--- src/rtl/aes_round_ctrl_if.sv ---
// Handshake and datapath-control bundle between the AES round controller
// and its block source, result sink and datapath.
interface aes_round_ctrl_if;
    logic       in_valid;
    logic       in_ready;
    logic       out_valid;
    logic       out_ready;
    logic       load_en;
    logic       round_en;
    logic       final_en;
    logic       key_en;
    logic       busy;
    logic [3:0] round;

    modport master (
        output in_valid, out_ready,
        input  in_ready, out_valid, load_en, round_en, final_en, key_en, busy, round
    );

    modport slave (
        input  in_valid, out_ready,
        output in_ready, out_valid, load_en, round_en, final_en, key_en, busy, round
    );
endinterface

--- src/rtl/aes_round_ctrl.sv ---
// AES round sequencer: INIT (key whitening), NUM_ROUNDS-1 full rounds, final round, DONE.
// Define AES_ROUND_CTRL_ABORT_EN to add an abort input that cancels a run in progress.
module aes_round_ctrl #(
    parameter int NUM_ROUNDS = 10
) (
    input logic clk,
    input logic arst,
`ifdef AES_ROUND_CTRL_ABORT_EN
    input logic abort,
`endif
    aes_round_ctrl_if.slave bus
);
    typedef enum logic [2:0] {IDLE, INIT, ROUND, FINAL, DONE} state_t;

    localparam logic [3:0] LAST      = 4'(NUM_ROUNDS);
    localparam logic [3:0] LAST_FULL = 4'(NUM_ROUNDS - 1);

    state_t     state, nxt;
    logic [3:0] round_q, nxt_round;
    logic       abort_i;

`ifdef AES_ROUND_CTRL_ABORT_EN
    assign abort_i = abort;
`else
    assign abort_i = 1'b0;
`endif

    always_comb begin
        nxt       = state;
        nxt_round = round_q;
        case (state)
            IDLE: begin
                if (bus.in_valid) begin
                    nxt       = INIT;
                    nxt_round = 4'd0;
                end
            end
            INIT: begin
                if (abort_i) begin
                    nxt       = IDLE;
                    nxt_round = 4'd0;
                end else begin
                    nxt       = ROUND;
                    nxt_round = 4'd1;
                end
            end
            ROUND: begin
                if (abort_i) begin
                    nxt       = IDLE;
                    nxt_round = 4'd0;
                end else if (round_q >= LAST_FULL) begin
                    nxt       = FINAL;
                    nxt_round = LAST;
                end else begin
                    nxt_round = round_q + 4'd1;
                end
            end
            FINAL: begin
                if (abort_i) begin
                    nxt       = IDLE;
                    nxt_round = 4'd0;
                end else begin
                    nxt = DONE;
                end
            end
            DONE: begin
                if (bus.out_ready) begin
                    nxt       = IDLE;
                    nxt_round = 4'd0;
                end
            end
            default: begin
                nxt       = IDLE;
                nxt_round = 4'd0;
            end
        endcase
    end

    // Outputs are registered from the next state so they reflect the state they sit in.
    always_ff @(posedge clk) begin
        if (!arst) begin
            state         <= IDLE;
            round_q       <= 4'd0;
            bus.in_ready  <= 1'b1;
            bus.busy      <= 1'b0;
            bus.load_en   <= 1'b0;
            bus.round_en  <= 1'b0;
            bus.final_en  <= 1'b0;
            bus.key_en    <= 1'b0;
            bus.out_valid <= 1'b0;
        end else begin
            state         <= nxt;
            round_q       <= nxt_round;
            bus.in_ready  <= (nxt == IDLE);
            bus.busy      <= (nxt != IDLE);
            bus.load_en   <= (nxt == INIT);
            bus.round_en  <= (nxt == ROUND);
            bus.final_en  <= (nxt == FINAL);
            bus.key_en    <= (nxt == ROUND) || (nxt == FINAL);
            bus.out_valid <= (nxt == DONE);
        end
    end

    assign bus.round = round_q;
endmodule

--- src/flat_wrapper.sv ---
// flat-port wrapper written by rule: the top's interface ports become plain ports
module aes_round_ctrl_flat 
#(
    parameter int NUM_ROUNDS = 10
)
  (clk, arst, bus_in_valid, bus_out_ready, bus_in_ready, bus_out_valid, bus_load_en, bus_round_en, bus_final_en, bus_key_en, bus_busy, bus_round);
  aes_round_ctrl_if bus_i ();
  input logic clk;
  input logic arst;
  input wire logic [$bits(bus_i.in_valid)-1:0] bus_in_valid;
  input wire logic [$bits(bus_i.out_ready)-1:0] bus_out_ready;
  output wire logic [$bits(bus_i.in_ready)-1:0] bus_in_ready;
  output wire logic [$bits(bus_i.out_valid)-1:0] bus_out_valid;
  output wire logic [$bits(bus_i.load_en)-1:0] bus_load_en;
  output wire logic [$bits(bus_i.round_en)-1:0] bus_round_en;
  output wire logic [$bits(bus_i.final_en)-1:0] bus_final_en;
  output wire logic [$bits(bus_i.key_en)-1:0] bus_key_en;
  output wire logic [$bits(bus_i.busy)-1:0] bus_busy;
  output wire logic [$bits(bus_i.round)-1:0] bus_round;
  assign bus_i.in_valid = bus_in_valid;
  assign bus_i.out_ready = bus_out_ready;
  assign bus_in_ready = bus_i.in_ready;
  assign bus_out_valid = bus_i.out_valid;
  assign bus_load_en = bus_i.load_en;
  assign bus_round_en = bus_i.round_en;
  assign bus_final_en = bus_i.final_en;
  assign bus_key_en = bus_i.key_en;
  assign bus_busy = bus_i.busy;
  assign bus_round = bus_i.round;
  aes_round_ctrl #(.NUM_ROUNDS(NUM_ROUNDS)) u_core (.clk(clk), .arst(arst), .bus(bus_i));
endmodule
--- config.mk ---
export PLATFORM = asap7
export DESIGN_NAME = aes_round_ctrl_flat
export DESIGN_NICKNAME = d
export VERILOG_FILES = /design/src/rtl/aes_round_ctrl_if.sv /design/src/rtl/aes_round_ctrl.sv /design/src/flat_wrapper.sv
export SDC_FILE = /design/constraint.sdc
export NUM_CORES = 1
export LEC_CHECK = 0
export BUFFER_PORTS_ARGS = -buffer_cell BUFx2_ASAP7_75t_R
export CORE_UTILIZATION = 52
export CORNER = TC
export CTS_CLUSTER_SIZE = 24
export DETAILED_ROUTE_END_ITERATION = 10
export PLACE_DENSITY = 0.78
export SLEW_MARGIN = 20
export SYNTH_ARGS = -nofsm -noshare
export SYNTH_HDL_FRONTEND = slang
export SYNTH_SLANG_ARGS = --single-unit
--- constraint.sdc ---
# times in ps, capacitances in fF
create_clock -name clk -period 280 [get_ports clk]
set_input_delay 14 -clock clk [delete_from_list [all_inputs] [get_ports clk]]
set_output_delay 14 -clock clk [all_outputs]
set_load 1 [all_outputs]
==> results of run 1 <==
[routing by layer]
metal	wire length [um]	vias to the layer above
M7	0	-
M6	0	0
M5	7	0
M4	14	12
M3	71	37
M2	53	320
M1	-	262
[logic make-up after synthesis]
group | after synthesis | share of synthesized area
buffers and inverters | 19 | 0.130
DFF | 12 | 0.395
AOI/OAI and AO/OA | 17 | 0.283
and+or+nand+nor | 19 | 0.192
[power by group through the flow]
stage	clock network (mW)	registers, mW	logic [mW]
2_1_floorplan	0	0.0578	0.0162
3_3_place_gp	0	0.0582	0.0196
3_5_place_dp	0	0.0582	0.0198
4_1_cts	0.0352	0.0561	0.0203
5_1_grt	0.0368	0.0563	0.0213
6_report	0.0350	0.0561	0.0202
[path summary, 6_finish.rpt]
kind | start | slack, ps | to | depth (start not counted)
worst min-delay path | bus_in_valid | 8 | u_core.bus.load_en | 3
worst max-delay path | u_core.state[2] | 66 | u_core.bus.round[3] | 4
worst min register to register | u_core.state[2] | 79 | u_core.bus.load_en | 1
worst max register to register | u_core.state[2] | 66 | u_core.bus.round[3] | 4
[worst register-to-register path, stage by stage (launching register included)]
cell      delay (ps)
DFFHQNx1          79
NOR2x1            25
AO21x2            36
AO21x1            31
OA221x2           40
[placed cells by master (no fill, tap or decap)]
cell	instances
AOI211x1	2
BUFx4f	1
AO21x2	1
OAI21x1	2
AO221x1	1
INVx1	15
AO221x2	1
BUFx3	1
OA211x2	1
OA21x2	2
AO31x2	1
NAND2x1	2
NOR2x1	4
AO21x1	1
OR3x1	1
DFFHQNx1	12
AOI221x1	2
AOI21x1	1
AO32x1	1
BUFx2	19
AND4x1	3
AND3x1	5
AND2x2	4
INVx5	1
OA221x2	1
[per-stage QoR]
step | setup slack, ps | utilization
6_report | 66.0 | 0.710
2_1_floorplan | 72.2 | -
4_1_cts | 66.8 | 0.710
5_1_grt | 61.4 | 0.710
3_5_place_dp | 63.2 | 0.679
3_3_place_gp | 63.5 | 0.679
[flip-flops by register name (all words and copies together) (netlist names)]
name                 cells
u_core.bus.busy          1
u_core.state             2
u_core.bus.key_en        1
u_core.bus.final_en      1
u_core.bus.round_en      1
u_core.bus.load_en       1
u_core.bus.round         4
u_core.bus.in_ready      1
[cell type report]
type                    instances  area (um^2)
clock buffers                   4        0.335
inverters                      16        0.758
repair buffers                 17         1.25
flip-flops and latches         12         3.50
fillers                        80         4.43
well taps                      28        0.816
multi-input cells              36         4.21
==> run_results.csv, run 1 <==
group,metric,value,unit
floorplan,rows,14,
sta,holdWs,7.84,ps
yosys,yosysSeqAreaShare,0.395,
global_route,grt_use_m3,0.102,
clock_network,clk_pin_slew_worst_paths,23,ps
cells_and_area,stdcell_area,10.9,um^2
pwr,power.internal,80.5,uW
sta,fmax,4670,MHz
critical_path,cp_slowest_cell,"DFFHQNx1",
critical_path,path_max_fanout,9,
floorplan,dieArea,37.6,um^2
yosys,yosysMostFrequentCell,"INVx1",
floorplan,die_h,6.13,um
sta,fin_crit_sh,0.764,
critical_path,slowest_delay,79,ps
pwr,leakage,9.06,nW
yosys,yosysUniqueCellTypes,24,
critical_path,cp-start-kind,"flip-flop",
sta,fin_crit,214,ps
placement,routabilityCongestion,0.511,
critical_path,crit_required,318,ps
placement,place_area,10.4,um^2
routing,via_per_inst,5.58,
floorplan,core,15.3,um^2
cells_and_area,stdcell_count,113,
routing,firstDrtPassIters,2,
routing,finalWirelength,147,um
global_route,busiest_layer,"M2",
yosys,async_flop_share,0,
yosys,synthTopCellsByArea,"DFFHQNx1 (39%), INVx1 (7.4%), AND3x1 (4.9%)",
pwr,pwr-share-seq,0.504,
yosys,ys_ff_latch,12,
critical_path,crit_type,"reg2reg",
floorplan,ios,15,
worst_hold_path,hold_path_class,"in2reg",
sta,rsz0062_at_grt,"no",
yosys,synthCells,67,
global_route,grtUsagem4,0.0236,
yosys,synth_top_cell_by_area,"DFFHQNx1",
clock_network,clock_path_buffers,2,
yosys,avgSynthCellArea,0.132,um^2
global_route,grt_pass1_vias,599,
run_status,status,"finished clean",
pwr,powerDensity,10200,nW/um^2
critical_path,cp_top_family,"compound AO/OA/AOI/OAI gates",
clock_network,clock-root-buffer,"BUFx2",
routing,drtAntennaViolNets,0,
critical_path,endpoint_kind,"flip-flop",
clock_network,htree_levels,1,
clock_network,clock_sinks,12,
placement,port_buffers,14,
pwr,ir_drop,1.80,mV
cells_and_area,antennaDiodeCount,0,
yosys,synth_top_area_share,0.395,
global_route,grt-ovfl-total,0,
pwr,sw_frac_of_total,0.277,
global_route,grt_util_m2,0.108,
critical_path,path_cells,"NOR2x1 > AO21x2 > AO21x1 > OA221x2",
pwr,pwr-share-clk,0.315,
clock_network,post-cts-setup-buffer-count,0,
sta,tightest_slew,63.7,ps
cells_and_area,drive_above_1_share,0.388,
sta,hold_violations,0,
floorplan,start_util,0.579,
global_route,track_usage,0.0525,
pwr,power,111,uW
sta,slew_headroom,0.801,
pwr,power_switching,30.8,uW
cells_and_area,syn_to_final_growth,22.7,%
sta,report.final.slew_viol_count,0,
sta,skew,2.92,ps
clock_network,hold_buffers,2,
clock_network,clock_latency,41,ps
yosys,ys.flop_type,"DFFHQNx1",
floorplan,dieWidth,6.13,um
clock_network,ctsResizeCount,0,
placement,dpl.hpwl,117,um
routing,drtIter0Drc,14,
yosys,netlist_area,8.87,um^2
clock_network,cts_tree,"built",
yosys,ys_warn_count,1,
sta,tns,0,ps
pwr,p_comb_frac,0.182,
yosys,ys_top_cells_by_count,"INVx1 (15), DFFHQNx1 (12), AND3x1 (5), AND2x2 (4), NOR2x1 (4)",
sta,final-setup-viol-count,0,
critical_path,cp.arrival,252,ps
critical_path,crit_buf_inv,0,
placement,dp_cells,107,
routing,drc,0,
global_route,grt_max_degree,12,
clock_network,numCtsBuffers,3,
yosys,synth_nets,71,
routing,post_drt_wl_per_cell,1.30,um
run,maxCapViolCount,0,
cells_and_area,layout.nets,90,
global_route,grt_pass1_wl,239,um
routing,vias,631,
No activity file was read; power rests on OpenSTA's default activity.
==> inputs of run 2 (changes only) <==
clock period = 210 ps   (was 280 ps; I/O delays follow)
==> run_results.csv, run 2 (synthesis results as in run 1) <==
group,metric,value,unit
routing,drtIter0Drc,15,
critical_path,crit_required,247,ps
global_route,grt_use_m3,0.0944,
pwr,power_switching,39.0,uW
global_route,track_usage,0.0535,
clock_network,clock_latency,41,ps
clock_network,htree_levels,1,
run,maxCapViolCount,0,
global_route,grt-ovfl-total,0,
placement,dp_slack,13.1,ps
pwr,pwr-share-clk,0.259,
critical_path,cp-start-kind,"flip-flop",
clock_network,clk_pin_slew_worst_paths,22,ps
sta,fin_crit,198,ps
sta,fmax,5060,MHz
pwr,ir_drop,2.88,mV
cells_and_area,final_common_cell,"BUFx2",
cells_and_area,stdcell_area,11.3,um^2
critical_path,cp.arrival,234,ps
sta,skew,2.60,ps
cells_and_area,largest_reg_flops,4,
sta,holdWs,6.59,ps
floorplan,rows,14,
sta,final.setup.worst_slack,12.2,ps
clock_network,clock_path_buffers,2,
worst_hold_path,hp-start,"bus_in_valid",
critical_path,slowest_delay,58,ps
pwr,leakage,10.1,nW
cells_and_area,fill_cells,88,
critical_path,path_cells,"BUFx3 > AO21x2 > AO21x1 > OA221x2",
sta,tightest_slew,50.1,ps
floorplan,start_util,0.579,
floorplan,dieArea,37.6,um^2
critical_path,ff2ff_path_depth,4,
cells_and_area,layout.nets,96,
routing,finalWirelength,142,um
critical_path,crit_type,"reg2reg",
cells_and_area,drive_above_1_share,0.422,
clock_network,clock-root-buffer,"BUFx2",
routing,drc,0,
sta,tns,0,ps
run_status,status,"finished clean",
clock_network,post-cts-setup-buffer-count,0,
global_route,grt_pass1_vias,607,
floorplan,dieWidth,6.13,um
floorplan,die_h,6.13,um
placement,routabilityCongestion,0.506,
critical_path,cp_slowest_cell,"DFFHQNx1",
critical_path,reg2reg_from,"u_core.state[2]",
placement,dpl.hpwl,119,um
clock_network,ctsResizeCount,0,
clock_network,numCtsBuffers,3,
placement,port_buffers,14,
critical_path,critPathLaunch,"u_core.state[2]",
routing,vias,670,
cells_and_area,final_cell_mix,"BUFx2 (19), INVx1 (15), DFFHQNx1 (12)",
cells_and_area,antennaDiodeCount,0,
critical_path,endpoint_kind,"flip-flop",
critical_path,path_max_fanout,8,
global_route,busiest_layer,"M2",
clock_network,clock_sinks,12,
sta,rsz0062_at_grt,"no",
critical_path,endpoint,"u_core.bus.round[3]",
worst_hold_path,hold_path_class,"in2reg",
sta,final-setup-viol-count,0,
sta,hold_violations,0,
pwr,power,139,uW
routing,post_drt_wl_per_cell,1.20,um
global_route,grt_util_m2,0.119,
floorplan,core,15.3,um^2
floorplan,ios,15,
sta,slew_headroom,0.844,
routing,firstDrtPassIters,2,
critical_path,r2r_end,"u_core.bus.round[3]",
global_route,grt_pass1_wl,247,um
sta,fin_crit_sh,0.942,
pwr,pwr-share-seq,0.537,
routing,drtAntennaViolNets,0,
cells_and_area,syn_to_final_growth,27.3,%
pwr,p_comb_frac,0.205,
sta,report.final.slew_viol_count,0,
global_route,grtUsagem4,0.0260,
pwr,powerDensity,12300,nW/um^2
pwr,sw_frac_of_total,0.281,
placement,place_area,10.9,um^2
routing,via_per_inst,5.68,
critical_path,reg2reg_slack,12,ps
global_route,grt_max_degree,12,
pwr,power.internal,100,uW
clock_network,cts_tree,"built",
[run 2: cell count changes in the layout (fill, tap and decap cells not counted), sizes merged]
cell,change
BUF,+5
[run 2: area by class of cell]
| cell class | count | area (um^2) | share of cell area |
|---|---|---|---|
| Timing Repair Buffer | 23 | 1.78 | 0.158 |
| Inverter | 16 | 0.758 | 0.0672 |
| Multi-Input combinational cell | 36 | 4.21 | 0.373 |
| Sequential cell | 12 | 3.50 | 0.310 |
| Clock buffer | 3 | 0.219 | 0.0194 |
| Tap cell | 28 | 0.816 | 0.0724 |
[run 2: worst max-delay path, delay by kind of cell (launching register included)]
family / cells / cell delay, ps
compound gates: 3 / 105
flops: 1 / 58
buf+inv: 1 / 29
[run 2: stage by stage]
stage | util | instances
final | 0.737 | 118
after global routing | 0.737 | 118
after CTS | 0.737 | 118
after detailed placement | 0.713 | 113
after global placement | 0.713 | 113
after floorplan | - | 67
[run 2: power groups by stage]
| stage | registers [mW] | logic (mW) | clock network, mW |
|---|---|---|---|
| 2_1_floorplan | 0.0771 | 0.0217 | 0 |
| 3_3_place_gp | 0.0772 | 0.0277 | 0 |
| 3_5_place_dp | 0.0773 | 0.0280 | 0 |
| 4_1_cts | 0.0746 | 0.0286 | 0.0359 |
| 5_1_grt | 0.0748 | 0.0301 | 0.0381 |
| 6_report | 0.0746 | 0.0285 | 0.0360 |
[run 2: how the worst min path moves through the flow]
stage | end | slack (ps) | cells past startpoint
2_1_floorplan | u_core.bus.load_en | 13 | 1
3_3_place_gp | u_core.bus.load_en | 35 | 2
3_5_place_dp | u_core.bus.load_en | 35 | 2
4_1_cts | u_core.bus.load_en | 6 | 3
5_1_grt | u_core.bus.load_en | 6 | 3
6_report | u_core.bus.load_en | 7 | 3
[run 2: routing by layer]
metal  routed length [um]  part of all wire
M4                     18              0.13
M3                     59              0.42
M5                      9             0.063
M7                      0                 0
M6                      0                 0
M2                     54              0.38
[run 2: repair_timing]
item,4_1_cts,5_1_grt
hold buffers,2,0
setup endpoints to repair,0,0
endpoints found under the hold margin,2,0
==> inputs of run 3 (changes only) <==
==> constraint.sdc (replaced) <==
# times in ps, capacitances in fF
create_clock -name clk -period 210 [get_ports clk]
set_input_delay 0 -clock clk [delete_from_list [all_inputs] [get_ports clk]]
set_output_delay 0 -clock clk [all_outputs]
set_load 1 [all_outputs]
==> run_results.csv, run 3 (synthesis results as in run 1) <==
group,metric,value,unit
critical_path,crit_required,247,ps
critical_path,reg2reg_slack,13,ps
pwr,power,140,uW
sta,final-setup-viol-count,0,
critical_path,path_cells,"BUFx3 > AO21x2 > AO21x1 > OA221x2",
cells_and_area,final_common_cell,"BUFx2",
cells_and_area,drive_above_1_share,0.435,
run,maxCapViolCount,0,
critical_path,r2r_end,"u_core.bus.round[3]",
global_route,grt-ovfl-total,0,
clock_network,hold_buffers,4,
floorplan,rows,14,
sta,tns,0,ps
critical_path,cp.arrival,234,ps
sta,fin_crit,197,ps
pwr,power_switching,39.5,uW
floorplan,ios,15,
critical_path,endpoint_kind,"flip-flop",
cells_and_area,stdcell_count,120,
pwr,powerDensity,12300,nW/um^2
pwr,sw_frac_of_total,0.282,
pwr,leakage,10.3,nW
placement,dp_cells,113,
pwr,pwr-share-clk,0.259,
global_route,grt_max_degree,12,
sta,slew_headroom,0.842,
floorplan,core,15.3,um^2
routing,firstDrtPassIters,2,
cells_and_area,layout.nets,98,
routing,finalWirelength,143,um
routing,drc,0,
floorplan,dieWidth,6.13,um
critical_path,ff2ff_path_depth,4,
critical_path,cp_top_family,"compound AO/OA/AOI/OAI gates",
pwr,ir_drop,2.95,mV
critical_path,cp-start-kind,"flip-flop",
sta,fin_crit_sh,0.938,
sta,skew,2.35,ps
critical_path,crit_type,"reg2reg",
critical_path,crit_buf_inv,1,
global_route,grt_pass1_vias,627,
clock_network,clock_path_buffers,2,
routing,drtAntennaViolNets,0,
clock_network,ctsResizeCount,0,
cells_and_area,utilization,0.747,
placement,dpl.hpwl,119,um
sta,holdWs,1.84,ps
floorplan,start_util,0.579,
critical_path,slowest_delay,58,ps
worst_hold_path,hold_path_class,"in2reg",
sta,final.setup.worst_slack,13.0,ps
cells_and_area,antennaDiodeCount,0,
floorplan,dieArea,37.6,um^2
global_route,track_usage,0.0539,
cells_and_area,final_cell_mix,"BUFx2 (21), INVx1 (15), DFFHQNx1 (12)",
pwr,power.internal,101,uW
placement,port_buffers,14,
critical_path,cp_slowest_cell,"DFFHQNx1",
cells_and_area,largest_reg_flops,4,
critical_path,path_max_fanout,8,
routing,via_per_inst,5.56,
routing,vias,667,
sta,tightest_slew,50.4,ps
cells_and_area,fill_cells,86,
clock_network,clock_latency,40,ps
clock_network,post-cts-setup-buffer-count,0,
clock_network,htree_levels,1,
cells_and_area,syn_to_final_growth,28.9,%
pwr,pwr-share-seq,0.533,
global_route,grt_pass1_wl,250,um
sta,report.final.slew_viol_count,0,
pwr,p_comb_frac,0.208,
placement,routabilityCongestion,0.506,
run_status,status,"finished clean",
placement,dp_slack,13.1,ps
worst_hold_path,hold-path-endpoint,"u_core.bus.in_ready",
clock_network,cts_tree,"built",
routing,post_drt_wl_per_cell,1.19,um
cells_and_area,stdcell_area,11.4,um^2
worst_hold_path,whs_path_depth,3,
sta,fmax,5080,MHz
worst_hold_path,hp-start,"arst",
clock_network,numCtsBuffers,3,
sta,rsz0062_at_grt,"no",
clock_network,clock-root-buffer,"BUFx2",
routing,drtIter0Drc,11,
critical_path,reg2reg_from,"u_core.state[2]",
sta,hold_violations,0,
placement,place_area,10.9,um^2
floorplan,die_h,6.13,um
clock_network,clk_pin_slew_worst_paths,22,ps
clock_network,clock_sinks,12,
## run 3: cell types whose count changed in the layout (fill, tap and decap cells not counted), sizes merged
cell  before  now
BUF       26   28
## run 3: routing by layer
metal,routed length [um],vias up,share of wire,global-route usage
M5,9,0,0.063,0.0255
M6,0,0,0,0
M2,58,337,0.41,0.119
M1,-,277,-,-
M4,14,13,0.098,0.0260
M7,0,-,0,0
M3,60,40,0.42,0.0962
## run 3: how the worst max path moves through the flow
stage | cells past startpoint | start | end | slack (ps)
floorplan | 4 | u_core.bus.round[1] | u_core.bus.round[2] | 2
global placement | 4 | u_core.state[2] | u_core.bus.round[2] | 14
detailed placement | 4 | u_core.state[2] | u_core.bus.round[2] | 13
CTS | 5 | u_core.bus.round[0] | u_core.state[0] | 14
global route | 5 | u_core.state[2] | u_core.bus.round[1] | 8
finish | 4 | u_core.state[2] | u_core.bus.round[3] | 13
## run 3: power by group through the flow
stage | Clock, mW | Sequential (mW) | Combinational [mW]
floorplan | 0 | 0.0771 | 0.0217
global placement | 0 | 0.0772 | 0.0277
detailed placement | 0 | 0.0773 | 0.0280
CTS | 0.0359 | 0.0746 | 0.0293
global route | 0.0381 | 0.0748 | 0.0308
finish | 0.0363 | 0.0746 | 0.0292
## run 3: layout make-up
cell class	instances	area, um^2	area share
multi-input cells	36	4.21	0.369
flip-flops and latches	12	3.50	0.306
repair buffers	25	1.92	0.168
well taps	28	0.816	0.0714
inverters	16	0.758	0.0663
clock buffers	3	0.219	0.0191
## run 3: worst reg2reg max path, delay by kind of cell (launching register included)
kind	cells	stage delay, ps
flops	1	58
buf+inv	1	29
compound gates	3	106
